<file path="config.mk">
export PLATFORM = ihp-sg13g2
export DESIGN_NAME = pipeline_ctrl
export DESIGN_NICKNAME = d
export VERILOG_FILES = /design/src/rtl/pipeline_ctrl.sv
export SDC_FILE = /design/constraint.sdc
export NUM_CORES = 1
export LEC_CHECK = 0
export BUFFER_PORTS_ARGS = -buffer_cell sg13g2_buf_2
export CAP_MARGIN = 20
export CORE_MARGIN = 24
export CORE_UTILIZATION = 35
export CTS_CLUSTER_DIAMETER = 30
export DETAILED_ROUTE_END_ITERATION = 10
export RECOVER_POWER = 50
export SLEW_MARGIN = 0
export SYNTH_ARGS = -nofsm -noshare
export SYNTH_HDL_FRONTEND = slang
export SYNTH_SLANG_ARGS = --single-unit
</file>
<file path="constraint.sdc">
create_clock -name clk -period 3.8 [get_ports clk]
set_input_delay 0 -clock clk [delete_from_list [all_inputs] [get_ports clk]]
set_output_delay 0 -clock clk [all_outputs]
set_load 0.02 [all_outputs]
</file>
<file path="src/rtl/pipeline_ctrl.sv">
// pipeline_ctrl
// Central sequencer for the 5-stage RISC-V datapath (IF, ID, EX, MEM, WB).
// It tracks the destination and type of the instruction held in EX, MEM and WB.
// From that it generates the per-stage register enables, bubbles and flushes,
// the PC increment/load, the EX operand forwarding selects, the data-memory
// request and a WB register-file write enable that fires once per instruction.
//
// Ports
//   clk, rst                   clock, synchronous active-high reset
//   id_valid .. id_is_store    decoded instruction currently in ID
//   branch_taken               branch in EX resolved taken
//   dmem_ready                 data memory completes its access this cycle
//   pc_inc, pc_load            sequential advance / branch-target load of the PC
//   if_id_en, if_id_flush      IF/ID write enable, IF/ID loads an invalid slot
//   id_ex_en, id_ex_bubble     ID/EX write enable, ID/EX loads a bubble
//   ex_mem_en, mem_wb_en       later pipeline register enables
//   fwd_a_sel, fwd_b_sel       EX operand source: 00 regfile, 01 EX/MEM, 10 MEM/WB
//   dmem_req                   data memory access request
//   wb_reg_wr                  register file write enable for the WB instruction
//   mem_fault                  sticky flag: memory access exceeded MEM_TIMEOUT
//   stall_count                saturating count of cycles without PC progress
module pipeline_ctrl #(
    parameter int REG_ADDR_W  = 5,
    parameter int MEM_TIMEOUT = 15,
    parameter int STALL_CNT_W = 16
) (
    input  logic                   clk,
    input  logic                   rst,
    input  logic                   id_valid,
    input  logic [REG_ADDR_W-1:0]  id_rs1_addr,
    input  logic [REG_ADDR_W-1:0]  id_rs2_addr,
    input  logic                   id_uses_rs1,
    input  logic                   id_uses_rs2,
    input  logic [REG_ADDR_W-1:0]  id_rd_addr,
    input  logic                   id_reg_wr,
    input  logic                   id_is_load,
    input  logic                   id_is_store,
    input  logic                   branch_taken,
    input  logic                   dmem_ready,
    output logic                   pc_inc,
    output logic                   pc_load,
    output logic                   if_id_en,
    output logic                   if_id_flush,
    output logic                   id_ex_en,
    output logic                   id_ex_bubble,
    output logic                   ex_mem_en,
    output logic                   mem_wb_en,
    output logic [1:0]             fwd_a_sel,
    output logic [1:0]             fwd_b_sel,
    output logic                   dmem_req,
    output logic                   wb_reg_wr,
    output logic                   mem_fault,
    output logic [STALL_CNT_W-1:0] stall_count
);

    localparam int WAIT_W = $clog2(MEM_TIMEOUT + 1);

    typedef enum logic [1:0] {RUN, MEM_WAIT, HALT} state_t;

    typedef struct packed {
        logic                  valid;
        logic [REG_ADDR_W-1:0] rd;
        logic                  reg_wr;
        logic                  load;
        logic                  store;
    } stage_t;

    state_t                state, state_nx;
    logic [WAIT_W-1:0]     wait_cnt, wait_nx;
    logic                  fault_set;

    stage_t                ex_rec, mem_rec;
    logic [REG_ADDR_W-1:0] ex_rs1, ex_rs2;
    logic                  wb_valid, wb_wr;
    logic [REG_ADDR_W-1:0] wb_rd;
    logic                  wb_written;

    logic                  mem_access, load_use, br;

    // A stage "hits" register x when it holds a live write to x; x0 never counts.
    function automatic logic hit(input logic [REG_ADDR_W-1:0] x,
                                 input logic v, input logic w,
                                 input logic [REG_ADDR_W-1:0] rd);
        return v && w && (rd != '0) && (rd == x);
    endfunction

    assign mem_access = mem_rec.valid && (mem_rec.load || mem_rec.store);
    assign br         = branch_taken && ex_rec.valid;
    assign load_use   = id_valid && ex_rec.valid && ex_rec.load &&
                        ((id_uses_rs1 && hit(id_rs1_addr, ex_rec.valid, ex_rec.reg_wr, ex_rec.rd)) ||
                         (id_uses_rs2 && hit(id_rs2_addr, ex_rec.valid, ex_rec.reg_wr, ex_rec.rd)));

    // Sequencing decisions. A memory access that is not ready freezes the whole
    // pipe; otherwise a taken branch beats a load-use stall, which beats a
    // normal advance. A cycle in which a waiting access completes is handled
    // exactly like an ordinary RUN cycle.
    always_comb begin
        pc_inc       = 1'b0;
        pc_load      = 1'b0;
        if_id_en     = 1'b0;
        if_id_flush  = 1'b0;
        id_ex_en     = 1'b0;
        id_ex_bubble = 1'b0;
        ex_mem_en    = 1'b0;
        mem_wb_en    = 1'b0;
        dmem_req     = 1'b0;
        state_nx     = state;
        wait_nx      = wait_cnt;
        fault_set    = 1'b0;
        if (!rst) begin
            case (state)
                RUN, MEM_WAIT: begin
                    dmem_req = mem_access;
                    if (mem_access && !dmem_ready) begin
                        if (state == RUN) begin
                            state_nx = MEM_WAIT;
                            wait_nx  = WAIT_W'(1);
                        end else if (wait_cnt >= WAIT_W'(MEM_TIMEOUT - 1)) begin
                            fault_set = 1'b1;
                            state_nx  = HALT;
                        end else begin
                            wait_nx = wait_cnt + 1'b1;
                        end
                    end else begin
                        state_nx  = RUN;
                        wait_nx   = '0;
                        ex_mem_en = 1'b1;
                        mem_wb_en = 1'b1;
                        id_ex_en  = 1'b1;
                        if (br) begin
                            pc_load      = 1'b1;
                            if_id_en     = 1'b1;
                            if_id_flush  = 1'b1;
                            id_ex_bubble = 1'b1;
                        end else if (load_use) begin
                            id_ex_bubble = 1'b1;
                        end else begin
                            pc_inc   = 1'b1;
                            if_id_en = 1'b1;
                        end
                    end
                end
                HALT: begin
                    state_nx = HALT;
                end
                default: begin
                    state_nx = RUN;
                    wait_nx  = '0;
                end
            endcase
        end
    end

    // Operand forwarding for EX. The younger MEM result wins over WB, but a load
    // in MEM has no data yet, so it only forwards once it reaches WB.
    always_comb begin
        fwd_a_sel = 2'b00;
        fwd_b_sel = 2'b00;
        if (!rst) begin
            if (hit(ex_rs1, mem_rec.valid, mem_rec.reg_wr, mem_rec.rd) && !mem_rec.load)
                fwd_a_sel = 2'b01;
            else if (hit(ex_rs1, wb_valid, wb_wr, wb_rd))
                fwd_a_sel = 2'b10;
            if (hit(ex_rs2, mem_rec.valid, mem_rec.reg_wr, mem_rec.rd) && !mem_rec.load)
                fwd_b_sel = 2'b01;
            else if (hit(ex_rs2, wb_valid, wb_wr, wb_rd))
                fwd_b_sel = 2'b10;
        end
    end

    // wb_written suppresses repeated writes while the WB slot is frozen.
    assign wb_reg_wr = !rst && wb_valid && wb_wr && (wb_rd != '0) && !wb_written;

    // Controller state, timeout flag and the stall performance counter.
    always_ff @(posedge clk) begin
        if (rst) begin
            state       <= RUN;
            wait_cnt    <= '0;
            mem_fault   <= 1'b0;
            stall_count <= '0;
        end else begin
            state    <= state_nx;
            wait_cnt <= wait_nx;
            if (fault_set)
                mem_fault <= 1'b1;
            if (!pc_inc && !pc_load && (stall_count != '1))
                stall_count <= stall_count + 1'b1;
        end
    end

    // Stage records follow their pipeline register enables; a bubble is an
    // all-zero record so it can neither hit nor be hit by forwarding.
    always_ff @(posedge clk) begin
        if (rst) begin
            ex_rec     <= '0;
            ex_rs1     <= '0;
            ex_rs2     <= '0;
            mem_rec    <= '0;
            wb_valid   <= 1'b0;
            wb_wr      <= 1'b0;
            wb_rd      <= '0;
            wb_written <= 1'b0;
        end else begin
            if (id_ex_en) begin
                if (id_ex_bubble) begin
                    ex_rec <= '0;
                    ex_rs1 <= '0;
                    ex_rs2 <= '0;
                end else begin
                    ex_rec <= '{valid: id_valid, rd: id_rd_addr, reg_wr: id_reg_wr,
                                load: id_is_load, store: id_is_store};
                    ex_rs1 <= id_rs1_addr;
                    ex_rs2 <= id_rs2_addr;
                end
            end
            if (ex_mem_en)
                mem_rec <= ex_rec;
            if (mem_wb_en) begin
                wb_valid   <= mem_rec.valid;
                wb_wr      <= mem_rec.reg_wr;
                wb_rd      <= mem_rec.rd;
                wb_written <= 1'b0;
            end else if (wb_reg_wr) begin
                wb_written <= 1'b1;
            end
        end
    end

endmodule

</file>
# After elaboration in Yosys (flattened, before gate mapping)

Index checks and enable logic that the tools add are counted.

Output and inout bits: 31
Register bits after elaboration: 59
Logic and storage cells: 123
Bits of input ports: 25

Equality and inequality tests: 11
Bitwise operators: 1
Multiplexer cells: 45
$add $sub $neg: 2
$lt $le $gt $ge: 1
Reductions and logical operators: 43

Operator list:

| cell                                                     | count |
|---|---|
| equality test 5 bit                                      | 6 |
| logical AND 1 bit                                        | 28 |
| 2-to-1 mux 1 bit                                         | 28 |
| 2-to-1 mux 2 bit                                         | 9 |
| adder 16 x 1 -> 16 bit, second input constant            | 1 |
| inequality test 16 bit, second input constant            | 1 |
| nonzero test 5 bit                                       | 3 |
| 2-to-1 mux 4 bit                                         | 3 |
| 2-to-1 mux 5 bit                                         | 2 |
| 2-to-1 mux 9 bit                                         | 1 |
| inequality test 4 bit, second input constant             | 2 |
| one-hot mux 4 bit (2 select lines)                       | 1 |
| zero test 1 bit                                          | 6 |
| adder 4 x 1 -> 4 bit, second input constant              | 1 |
| greater-or-equal comparator 4 bit, second input constant | 1 |
| one-hot mux 2 bit (2 select lines)                       | 1 |
| OR reduction 2 bit                                       | 2 |
| equality test 2 x 1 -> 1 bit, second input constant      | 1 |
| equality test 2 bit, second input constant               | 1 |
| zero test 2 bit                                          | 1 |
| logical OR 1 bit                                         | 2 |
| AND reduction 2 bit                                      | 1 |
| NOT 1 bit                                                | 1 |

# Longest topological paths before layout

Gate-level depths: netlist (run 1).

Word-level depth: 14
Mapped depth: 10
Depth with buffers taken out: 6

# Least setup slack after synthesis (run 1)

Ideal clock, no wire load.

Path kind: flip-flop to flip-flop
Start: register stall_count[0]
End: register stall_count[1]
Library setup time: 0.126 ns
Buffers on the path: 2
Setup slack: 2.523 ns
Data required time: 3.674 ns
Period minus slack after synthesis: 1.277 ns
Arrival time: 1.151 ns
Cell stages (with the launch flop): 9
Path through: dfrbpq_1 > and4_1 > nand4_1 > o21ai_1 > o21ai_1 > buf_2 > buf_8 > a21o_1 > a21oi_1

Longest elaborated chain between the ends: 2
Elaborated cells on any way between the ends: 3
Those cells by class: add/sub: 1; eq/ne: 1; reduce/logical: 1

RTL lines:

| what                                                                           | line | source |
|---|---|---|
| start: declaration                                                             | 53   | `output logic [STALL_CNT_W-1:0] stall_count` |
| start signal: assignment                                                       | 187  | `stall_count <= stall_count + 1'b1;` |
| parallel branches: the longest is 2 deep, another holds adder 16 x 1 -> 16 bit | -    |  |

Parallel ways; which one is timed is not known.
A chain may end at the register's enable or synchronous reset.

# Worst setup path in the final report (run 1)

Start: register ex_rec[6] (netlist bit)
End: output pc_inc

Longest elaborated chain between the ends: 11
Elaborated cells on any way between the ends: 15
Those cells by class: eq/ne: 2; mux: 5; reduce/logical: 8

RTL lines:

| what                                        | line   | source |
|---|---|---|
| start: declaration                          | 72     | `stage_t ex_rec, mem_rec;` |
| start signal: assignment                    | 210    | `ex_rec <= '{valid: id_valid, rd: id_rd_addr, reg_wr: id_reg_wr,` |
| nonzero test 5 bit                          | 84     | `return v && w && (rd != '0) && (rd == x);` |
| logical AND 1 bit (2 in series)             | 84     |  |
| logical AND 1 bit, on equally long branches | 90, 91 |  |
| logical OR 1 bit (*)                        | 90     | `((id_uses_rs1 && hit(id_rs1_addr, ex_rec.valid, ex_rec.reg_wr, ex_rec.rd)) \|\|` |
| logical AND 1 bit (*)                       | 89     | `assign load_use = id_valid && ex_rec.valid && ex_rec.load &&` |
| 2-to-1 mux 1 bit (*)                        | 135    | `end else if (load_use) begin` |
| 2-to-1 mux 1 bit (*)                        | 130    | `if (br) begin` |
| 2-to-1 mux 1 bit (*)                        | 114    | `if (mem_access && !dmem_ready) begin` |
| 2-to-1 mux 1 bit (*)                        | 111    | `case (state)` |
| 2-to-1 mux 1 bit (*)                        | 110    | `if (!rst) begin` |
| end: declaration                            | 40     | `output logic pc_inc,` |

Every way passes the cells marked *; elsewhere a longest branch is shown, timed or not.

==> flow_metrics.env, run 1 <==
export IMPL_drt_pass1_iter_count=4
export IMPL_ant_nets=0
export IMPL_area_delta_synth_final_pct=26.8
export IMPL_final_period_utilization_pct=51.4
export IMPL_initial_core_util_pct=36.3
export IMPL_relSlewSlack_pct=83.3
export IMPL_drive_gt1_share_pct=9.16
export IMPL_first_global_vias=2989
export IMPL_worstPathMaxFanout=8
export IMPL_viasPerCell=5.40
export IMPL_antenna_found_initial=0
export IMPL_status="finished, violations left"
export IMPL_dpl_cell_area_sq_mm=0.00668
export IMPL_crit_type="flop to output port"
export IMPL_ys_seq_area_share_pct=49.6
export IMPL_die_area_sq_mm=0.0313
export IMPL_io_pins=56
export IMPL_htreeDepth=4
export IMPL_fp_dieH_microns=177
export IMPL_wire_per_inst_microns=22.6
export IMPL_worst_ep_required_time_ns=3.80
export IMPL_numPortBuffers=55
export IMPL_holdBufCountCts=21
export IMPL_p_leak_nw=573
export IMPL_nWellTaps=0
export IMPL_ys_ff_latch=59
export IMPL_maxCapViolations=0
export IMPL_fillers=982
export IMPL_cts_tree="built"
export IMPL_drc=0
export IMPL_arrival_ns=1.95
export IMPL_drtIter0Drc=145
export IMPL_n_antenna_cell=0
export IMPL_routabilityCongestion=0.486
export IMPL_ir_worst_vdd_mv=1.96
export IMPL_ys_warn_count=1
export IMPL_setup_viol=0
export IMPL_synth_cell_types=28
export IMPL_clockBufferDepth=2
export IMPL_yosysTopAreaCellShare_pct=49.6
export IMPL_vias=2827
export IMPL_grt_remaining_overflow=0
export IMPL_insertion_delay_ns=0.33
export IMPL_fmax_mhz=512
export IMPL_cts_setup_buffers=0
export IMPL_post_place_ws_ns=1.92
export IMPL_synth_top_cell_by_area="dfrbpq_1"
export IMPL_hp_class="input port to flop"
export IMPL_synth_area_leaders="dfrbpq_1, o21ai_1, nand2_1"
export IMPL_die_x_microns=177
export IMPL_grt_pass1_wl_microns=18600
export IMPL_wl_microns=11900
export IMPL_rsz0062_at_grt="no"
export IMPL_regArea_sq_mm=0.00289
export IMPL_clkSinkCount=59
export IMPL_violations="fanout limit"
export IMPL_core_rowCount=33
export IMPL_grt_total_usage_pct=5.34
export IMPL_power_mw=1.53
export IMPL_start_kind="flop"
export IMPL_ctsResizeCount=0
export IMPL_slowest_stage="dfrbpq_1"
export IMPL_cts_buffers_inserted=17
export IMPL_drv_fanout=1
export IMPL_tns_ns=0
export IMPL_maxSlewViolCount=0
export IMPL_dpl_hpwl_microns=9310
export IMPL_nNetsFinal=546
export IMPL_cellPowerDensity_mw_per_mm2=207
export IMPL_slowest_delay_ns=0.25
export IMPL_crit_chain="xor2_1 > nor4_1 > a22oi_1 > o21ai_1 > or2_1 > buf_1 > inv_1 > buf_2"
export IMPL_syn_inst=369
export IMPL_ys_dominant_reg_cell="dfrbpq_1"
export IMPL_end_kind="output port"
export IMPL_whs_ns=0.155
export IMPL_yosysMostFrequentCell="dfrbpq_1"
export IMPL_avgSynthCellArea_sq_um=15.8
export IMPL_tightest_slew_ns=0.418
export IMPL_grt_max_degree=17
export IMPL_period_minus_slack_ns=1.95
export IMPL_fin_area_sq_mm=0.00739
export IMPL_finalWorstSetupSlack_ns=1.85
export IMPL_path_clk_slew_ns=0.03
export IMPL_root_buffer="buf_4"
export IMPL_fin_cells=524
export IMPL_numPlacedInstances=481
export IMPL_final_util_pct=46.0
export IMPL_placeableCoreArea_sq_mm=0.0160
export IMPL_synth_area_sq_mm=0.00583
export IMPL_finalHoldViolCount=0
export IMPL_finClkSkew_ns=0.00494
export IMPL_synth_common_cells="dfrbpq_1, nand2_1, o21ai_1"
export IMPL_multiInputGateArea_sq_mm=0.00252
[cell families after synthesis]
group                     Yosys count  synth area share [%]
DFF                                59                  49.6
muxes                               4                  1.25
and+or+nand+nor                   143                  21.7
xor gates and xnor gates           33                  8.22
AOI/OAI and AO/OA                  72                  12.2
other                               1                 0.125
buffers and inverters              57                  6.88
[worst paths after layout]
| path | startpoint | to | slack [ns] | depth (start not counted) |
|---|---|---|---|---|
| worst max register to register | mem_rec[8] | ex_rs2[0] | 1.91 | 8 |
| worst min register to register | ex_rec[0] | ex_rec[0] | 0.29 | 2 |
| worst min-delay path | branch_taken | stall_count[13] | 0.15 | 6 |
| worst max-delay path | ex_rec[6] | pc_inc | 1.85 | 8 |
[metal layers]
layer   up-vias  routed length, microns  track usage (%)
Metal2     1243                    6480             13.5
Metal5        -                       0                0
Metal4        0                     470            0.332
Metal3       63                    4910             8.14
Metal1     1521                       -                -
[area by class of cell]
class | instances | area share, %
Sequential cell | 59 | 39.1
Multi-Input combinational cell | 252 | 34.1
Timing Repair Buffer | 94 | 12.5
Tie cell | 59 | 5.80
Clock buffer | 17 | 5.30
Inverter | 38 | 2.80
Clock inverter | 5 | 0.368
[registers in the layout (all words and copies together) (netlist names)]
name and cells:
stall_count 16, wb_wr 1, state 2, ex_rs2 5, wb_rd 5, mem_rec 9, wb_written 1, ex_rs1 5
wb_valid 1, ex_rec 9, mem_fault 1, wait_cnt 4
[critical path, delay by kind of cell (launching register included)]
family | cells | cell delay (ns)
compound gates | 2 | 0.38
xor+xnor | 1 | 0.13
buf+inv | 3 | 0.38
flops | 1 | 0.25
simple gates | 2 | 0.47
[report_power, final]
part	total, mW	switching (mW)	internal (mW)
Clock	0.502	0.181	0.321
Sequential	0.908	0.0270	0.881
Combinational	0.120	0.0629	0.0569
Total	1.53	0.271	1.26
[cell usage in the layout, fill, tap and decap left out, types with 4 or more instances in the layout]
cell type,instances
a21o_1,12
a21oi_1,16
and2_1,10
and3_1,4
and4_1,6
buf_1,43
buf_2,30
buf_8,16
dfrbpq_1,59
dlygate4sd3_1,21
inv_1,43
mux2_1,4
nand2_1,51
nand3_1,19
nand4_1,9
nor2_1,21
nor2b_1,5
nor3_1,6
nor4_1,5
o21ai_1,41
tiehi,59
xnor2_1,12
xor2_1,21
No activity file was read; power rests on OpenSTA's default activity.
==> run 2: changes to the inputs <==
--- a/config.mk
+++ b/config.mk
@@ -5,6 +5,7 @@
 export SDC_FILE = /design/constraint.sdc
 export NUM_CORES = 1
 export LEC_CHECK = 0
+export ABC_AREA = 1
 export BUFFER_PORTS_ARGS = -buffer_cell sg13g2_buf_2
 export CAP_MARGIN = 20
 export CORE_MARGIN = 24
==> constraint.sdc (replaced) <==
create_clock -name clk -period 1.9 [get_ports clk]
set_input_delay 0 -clock clk [delete_from_list [all_inputs] [get_ports clk]]
set_output_delay 0 -clock clk [all_outputs]
set_load 0.02 [all_outputs]
==> flow_metrics.env, run 2 <==
export IMPL_finClkSkew_ns=0.00872
export IMPL_finalWorstSetupSlack_ns=0.220
export IMPL_slowest_delay_ns=0.29
export IMPL_worstHoldEndpoint="ex_rec[7]"
export IMPL_grt_remaining_overflow=0
export IMPL_core_rowCount=33
export IMPL_synth_compound_area_share_pct=10.5
export IMPL_final_period_utilization_pct=88.4
export IMPL_clkSinkCount=59
export IMPL_yosysTopAreaCellShare_pct=49.8
export IMPL_largest_reg_flops=16
export IMPL_synth_common_cells="dfrbpq_1, nand2_1, inv_1"
export IMPL_grt_total_usage_pct=5.60
export IMPL_ys_warn_count=1
export IMPL_post_place_ws_ns=0.213
export IMPL_regToRegEndpoint="stall_count[13]"
export IMPL_syn_inst=384
export IMPL_drv_fanout=1
export IMPL_viasPerCell=5.28
export IMPL_end_kind="flop"
export IMPL_worst_ep_required_time_ns=2.11
export IMPL_fmax_mhz=595
export IMPL_metal4WireLength_microns=307
export IMPL_htreeDepth=4
export IMPL_crit_type="flop to flop"
export IMPL_maxCapViolations=0
export IMPL_holdPathStages=7
export IMPL_ir_worst_vdd_mv=5.03
export IMPL_grt_max_degree=17
export IMPL_n_antenna_cell=0
export IMPL_io_pins=56
export IMPL_ys_seq_area_share_pct=49.8
export IMPL_numPortBuffers=55
export IMPL_ys_dominant_reg_cell="dfrbpq_1"
export IMPL_tns_ns=0
export IMPL_ys_ff_latch=59
export IMPL_maxSlewViolCount=0
export IMPL_synth_comb_area_leader="simple AND/OR/NAND/NOR gates"
export IMPL_period_minus_slack_ns=1.68
export IMPL_cellPowerDensity_mw_per_mm2=406
export IMPL_rsz0062_at_grt="no"
export IMPL_setup_viol=0
export IMPL_clockBufferDepth=2
export IMPL_synth_xor_area_share_pct=7.25
export IMPL_ant_nets=0
export IMPL_arrival_ns=1.89
export IMPL_crit_chain="nand2_2 > nor3_2 > nand3_1 > nor3_2 > nand3_1 > nor3_2 > nand3_1 > buf_1 > nand3_1 > nand2_1 > nor2_1"
export IMPL_yosysMostFrequentCell="dfrbpq_1"
export IMPL_dpl_cell_area_sq_mm=0.00669
export IMPL_synthMuxAreaShare_pct=0
export IMPL_root_buffer="buf_4"
export IMPL_relSlewSlack_pct=87.9
export IMPL_drc=0
export IMPL_worstPathMaxFanout=8
export IMPL_area_delta_synth_final_pct=27.8
export IMPL_nWellTaps=0
export IMPL_antenna_found_initial=0
export IMPL_dpl_hpwl_microns=9270
export IMPL_top_regs="stall_count x16, ex_rec x9, mem_rec x9"
export IMPL_synth_top_cell_by_area="dfrbpq_1"
export IMPL_cts_tree="built"
export IMPL_fillers=987
export IMPL_top_register="stall_count"
export IMPL_cts_buffers_inserted=17
export IMPL_wl_microns=12100
export IMPL_violations="fanout limit"
export IMPL_power_mw=3.01
export IMPL_worstReg2RegStart="stall_count[0]"
export IMPL_die_x_microns=177
export IMPL_initial_core_util_pct=36.2
export IMPL_p_leak_nw=571
export IMPL_drive_gt1_share_pct=12.2
export IMPL_placeableCoreArea_sq_mm=0.0160
export IMPL_wire_per_inst_microns=22.2
export IMPL_regArea_sq_mm=0.00289
export IMPL_synth_cell_types=27
export IMPL_nNetsFinal=565
export IMPL_drt_pass1_iter_count=4
export IMPL_hp_class="input port to flop"
export IMPL_fin_area_sq_mm=0.00742
export IMPL_insertion_delay_ns=0.33
export IMPL_synth_simple_area_share_pct=24.9
export IMPL_synth_area_leaders="dfrbpq_1, nand2_1, nand3_1"
export IMPL_synth_area_sq_mm=0.00580
export IMPL_slowest_stage="nand3_1"
export IMPL_grt_pass1_wl_microns=19500
export IMPL_routabilityCongestion=0.497
export IMPL_avgSynthCellArea_sq_um=15.1
export IMPL_die_area_sq_mm=0.0312
export IMPL_path_clk_slew_ns=0.03
export IMPL_start_kind="flop"
export IMPL_wl_metal2_microns=6540
export IMPL_cts_setup_buffers=0
export IMPL_wl_metal3_microns=5230
export IMPL_min_from="branch_taken"
export IMPL_crit_top_cell="nand3_1"
export IMPL_drtIter0Drc=91
export IMPL_mostFrequentLayoutCells="dfrbpq_1, tiehi, nand2_1"
export IMPL_fp_dieH_microns=177
export IMPL_status="finished, violations left"
export IMPL_vias=2866
export IMPL_reg2reg_slack_ns=0.22
export IMPL_multiInputGateArea_sq_mm=0.00247
export IMPL_reg2regPathDepth=11
export IMPL_first_global_vias=3058
export IMPL_tightest_slew_ns=0.304
export IMPL_finalHoldViolCount=0
==> run 2: critical path: cells and delay by family, from the launching register on <==
family	cells	cell delay [ns]
DFF	1	0.24
and+or+nand+nor	10	1.15
buffers and inverters	1	0.19
==> run 2: repair_timing <==
item,CTS,global route
hold endpoints to repair,24,0
hold buffers,21,0
gates resized for setup,0,1
endpoints found under the setup margin,0,2
==> run 2: area by class of cell <==
class                           instances  share of cell area (%)
Clock buffer                           17                    5.29
Timing Repair Buffer                   96                    12.8
Tie cell                               59                    5.77
Sequential cell                        59                    39.0
Clock inverter                          5                   0.367
Inverter                               46                    3.45
Multi-Input combinational cell        261                    33.3
==> run 2: cell families after synthesis <==
logic type	after synthesis
compound gates	62
buf+inv	63
flops	59
other cells	1
xor+xnor	29
simple gates	170
==> run 2: report_power, final <==
group / switching [mW] / internal (mW) / total [mW]
logic: 0.124 / 0.102 / 0.225
registers: 0.0340 / 1.74 / 1.78
clock network: 0.366 / 0.641 / 1.01
==> run 2: how the worst max path moves through the flow <==
stage | start | endpoint | slack [ns]
final | stall_count[0] | stall_count[13] | 0.22
after global routing | ex_rec[7] | stall_count[5] | 0.05
after CTS | mem_rec[1] | mem_wb_en | 0.15
after detailed placement | stall_count[0] | stall_count[3] | 0.21
after global placement | stall_count[0] | stall_count[3] | 0.30
after floorplan | stall_count[0] | stall_count[0] | 0.52
==> run 2: metal layers <==
layer	vias up	share of wire, %	GRT usage [%]
Metal1	1568	-	-
Metal2	1254	54	14.2
Metal5	-	0	0
Metal4	0	2.5	0.0434
Metal3	44	43	8.78
==> run 2: metrics by stage <==
step	util [%]	cells	hold WS, ns
floorplan	-	442	0.0994
global placement	41.7	500	0.168
detailed placement	41.7	500	0.177
CTS	46.4	543	0.193
global route	46.2	543	0.195
finish	46.2	543	0.199
==> run 3: changes to the inputs <==
--- a/config.mk
+++ b/config.mk
@@ -5,7 +5,7 @@
 export SDC_FILE = /design/constraint.sdc
 export NUM_CORES = 1
 export LEC_CHECK = 0
-export ABC_AREA = 1
+export ABC_AREA = 0
 export BUFFER_PORTS_ARGS = -buffer_cell sg13g2_buf_2
 export CAP_MARGIN = 20
 export CORE_MARGIN = 24
==> flow_metrics.env, run 3 (synthesized netlist as in run 1, its figures left out) <==
export IMPL_status="finished, violations left"
export IMPL_violations="fanout limit"
export IMPL_numPortBuffers=55
export IMPL_wl_microns=11600
export IMPL_ant_nets=0
export IMPL_n_antenna_cell=0
export IMPL_first_global_vias=2914
export IMPL_p_seq_share_pct=59.5
export IMPL_tns_ns=0
export IMPL_slowest_stage="dfrbpq_1"
export IMPL_wl_metal2_microns=6610
export IMPL_grt_remaining_overflow=0
export IMPL_cellPowerDensity_mw_per_mm2=411
export IMPL_hp_class="input port to flop"
export IMPL_min_from="branch_taken"
export IMPL_cts_tree="built"
export IMPL_die_x_microns=177
export IMPL_reg2regPathDepth=7
export IMPL_wire_per_inst_microns=22.1
export IMPL_finClkSkew_ns=0.00539
export IMPL_fp_dieH_microns=177
export IMPL_p_comb_share_pct=8.0
export IMPL_worstHoldEndpoint="stall_count[14]"
export IMPL_top_regs="stall_count x16, ex_rec x9, mem_rec x9"
export IMPL_final_period_utilization_pct=89.3
export IMPL_cts_buffers_inserted=17
export IMPL_drc=0
export IMPL_multiInputGateArea_sq_mm=0.00253
export IMPL_worst_path_buf_inv=3
export IMPL_maxCapViolations=0
export IMPL_htreeDepth=4
export IMPL_antenna_found_initial=0
export IMPL_tightest_slew_ns=0.357
export IMPL_io_pins=56
export IMPL_start_kind="flop"
export IMPL_nWellTaps=0
export IMPL_power_net_switching_uw=529
export IMPL_grt_total_usage_pct=5.24
export IMPL_drt_pass1_iter_count=4
export IMPL_largest_reg_flops=16
export IMPL_setup_viol=0
export IMPL_viasPerCell=5.29
export IMPL_crit_chain="xor2_1 > nor4_2 > a22oi_1 > o21ai_1 > or2_1 > buf_1 > inv_1 > buf_2"
export IMPL_regToRegEndpoint="stall_count[2]"
export IMPL_worst_path_dominant_cell_family="simple AND/OR/NAND/NOR gates"
export IMPL_relSlewSlack_pct=85.8
export IMPL_die_area_sq_mm=0.0313
export IMPL_fmax_mhz=589
export IMPL_ir_worst_vdd_mv=3.18
export IMPL_power_share_clock_pct=32.5
export IMPL_highest_layer="Metal4"
export IMPL_crit_type="flop to output port"
export IMPL_mostFrequentLayoutCells="dfrbpq_1, tiehi, nand2_1"
export IMPL_finalHoldViolCount=0
export IMPL_path_clk_slew_ns=0.03
export IMPL_finalWorstSetupSlack_ns=0.203
export IMPL_clkSinkCount=59
export IMPL_reg2reg_slack_ns=0.37
export IMPL_wl_metal3_microns=4720
export IMPL_drive_gt1_share_pct=10.1
export IMPL_vias=2775
export IMPL_end_kind="output port"
export IMPL_holdPathStages=6
export IMPL_clockBufferDepth=2
export IMPL_drv_fanout=1
export IMPL_arrival_ns=1.70
export IMPL_slowest_delay_ns=0.22
export IMPL_top_register="stall_count"
export IMPL_period_minus_slack_ns=1.70
export IMPL_grt_max_degree=17
export IMPL_area_delta_synth_final_pct=27.3
export IMPL_worstReg2RegStart="ex_rec[4]"
export IMPL_switching_share_pct=17.4
export IMPL_nNetsFinal=547
export IMPL_core_rowCount=33
export IMPL_placeableCoreArea_sq_mm=0.0160
export IMPL_p_leak_nw=573
export IMPL_grt_pass1_wl_microns=18300
export IMPL_routabilityCongestion=0.491
export IMPL_regArea_sq_mm=0.00289
export IMPL_maxSlewViolCount=0
export IMPL_insertion_delay_ns=0.33
export IMPL_intPower_mw=2.52
export IMPL_dpl_hpwl_microns=9160
export IMPL_drtIter0Drc=144
export IMPL_initial_core_util_pct=36.3
export IMPL_worstPathMaxFanout=8
export IMPL_whs_ns=0.199
export IMPL_post_place_ws_ns=0.385
export IMPL_root_buffer="buf_4"
export IMPL_metal4WireLength_microns=291
export IMPL_worst_ep_required_time_ns=1.90
export IMPL_fillers=990
export IMPL_rsz0062_at_grt="no"
run 3: area by class of cell:
| cell class | count | share of cell area (%) |
|---|---|---|
| sequential | 59 | 39.0 |
| multi-input combinational | 252 | 34.1 |
| timing repair buffer | 95 | 12.7 |
| tie | 59 | 5.78 |
| clock buffer | 17 | 5.29 |
| inverter | 38 | 2.79 |
| clock inverter | 5 | 0.367 |
run 3: worst register-to-register path: cells and delay by family (launching register included):
family          cells  stage delay [ns]
compound gates      3             0.55
xor+xnor            1             0.14
buf+inv             1             0.23
flops               1             0.22
simple gates        2             0.26
run 3: power by group through the flow:
stage / logic, mW / registers (mW) / clock network [mW]
after floorplan: 0.157 / 1.82 / 0
after global placement: 0.210 / 1.83 / 0
after detailed placement: 0.216 / 1.83 / 0
after CTS: 0.243 / 1.81 / 1.01
after global routing: 0.274 / 1.82 / 1.07
final: 0.243 / 1.81 / 0.991
run 3: metal layers:
metal	vias up	track usage, %
Metal5	-	0
Metal4	0	0.347
Metal3	37	7.77
Metal2	1214	13.5
Metal1	1524	-
run 3: repair_timing:
item                                    CTS  global route
endpoints found under the setup margin    0             0
gates resized for setup                   0             0
endpoints found under the hold margin    23             0
setup buffers                             0             0
hold buffers                             21             0
run 3: worst max path at each step:
stage | cells after the start | to | slack [ns] | from
3_3_place_gp | 7 | stall_count[1] | 0.43 | ex_rec[3]
3_5_place_dp | 7 | stall_count[2] | 0.38 | ex_rec[4]
6_report | 8 | pc_inc | 0.20 | ex_rec[4]
5_1_grt | 8 | pc_inc | 0.07 | ex_rec[4]
4_1_cts | 8 | pc_inc | 0.20 | ex_rec[4]
2_1_floorplan | 8 | stall_count[1] | 0.62 | stall_count[0]
run 3: per-stage QoR:
stage | utilization, % | total power [mW] | instance area [sq um] | instances
CTS | 46.4 | 3.07 | 7450 | 525
global placement | 41.7 | 2.04 | 6690 | 482
floorplan | - | 1.97 | 6250 | 427
detailed placement | 41.7 | 2.05 | 6690 | 482
finish | 46.2 | 3.05 | 7410 | 525
global route | 46.2 | 3.16 | 7410 | 525
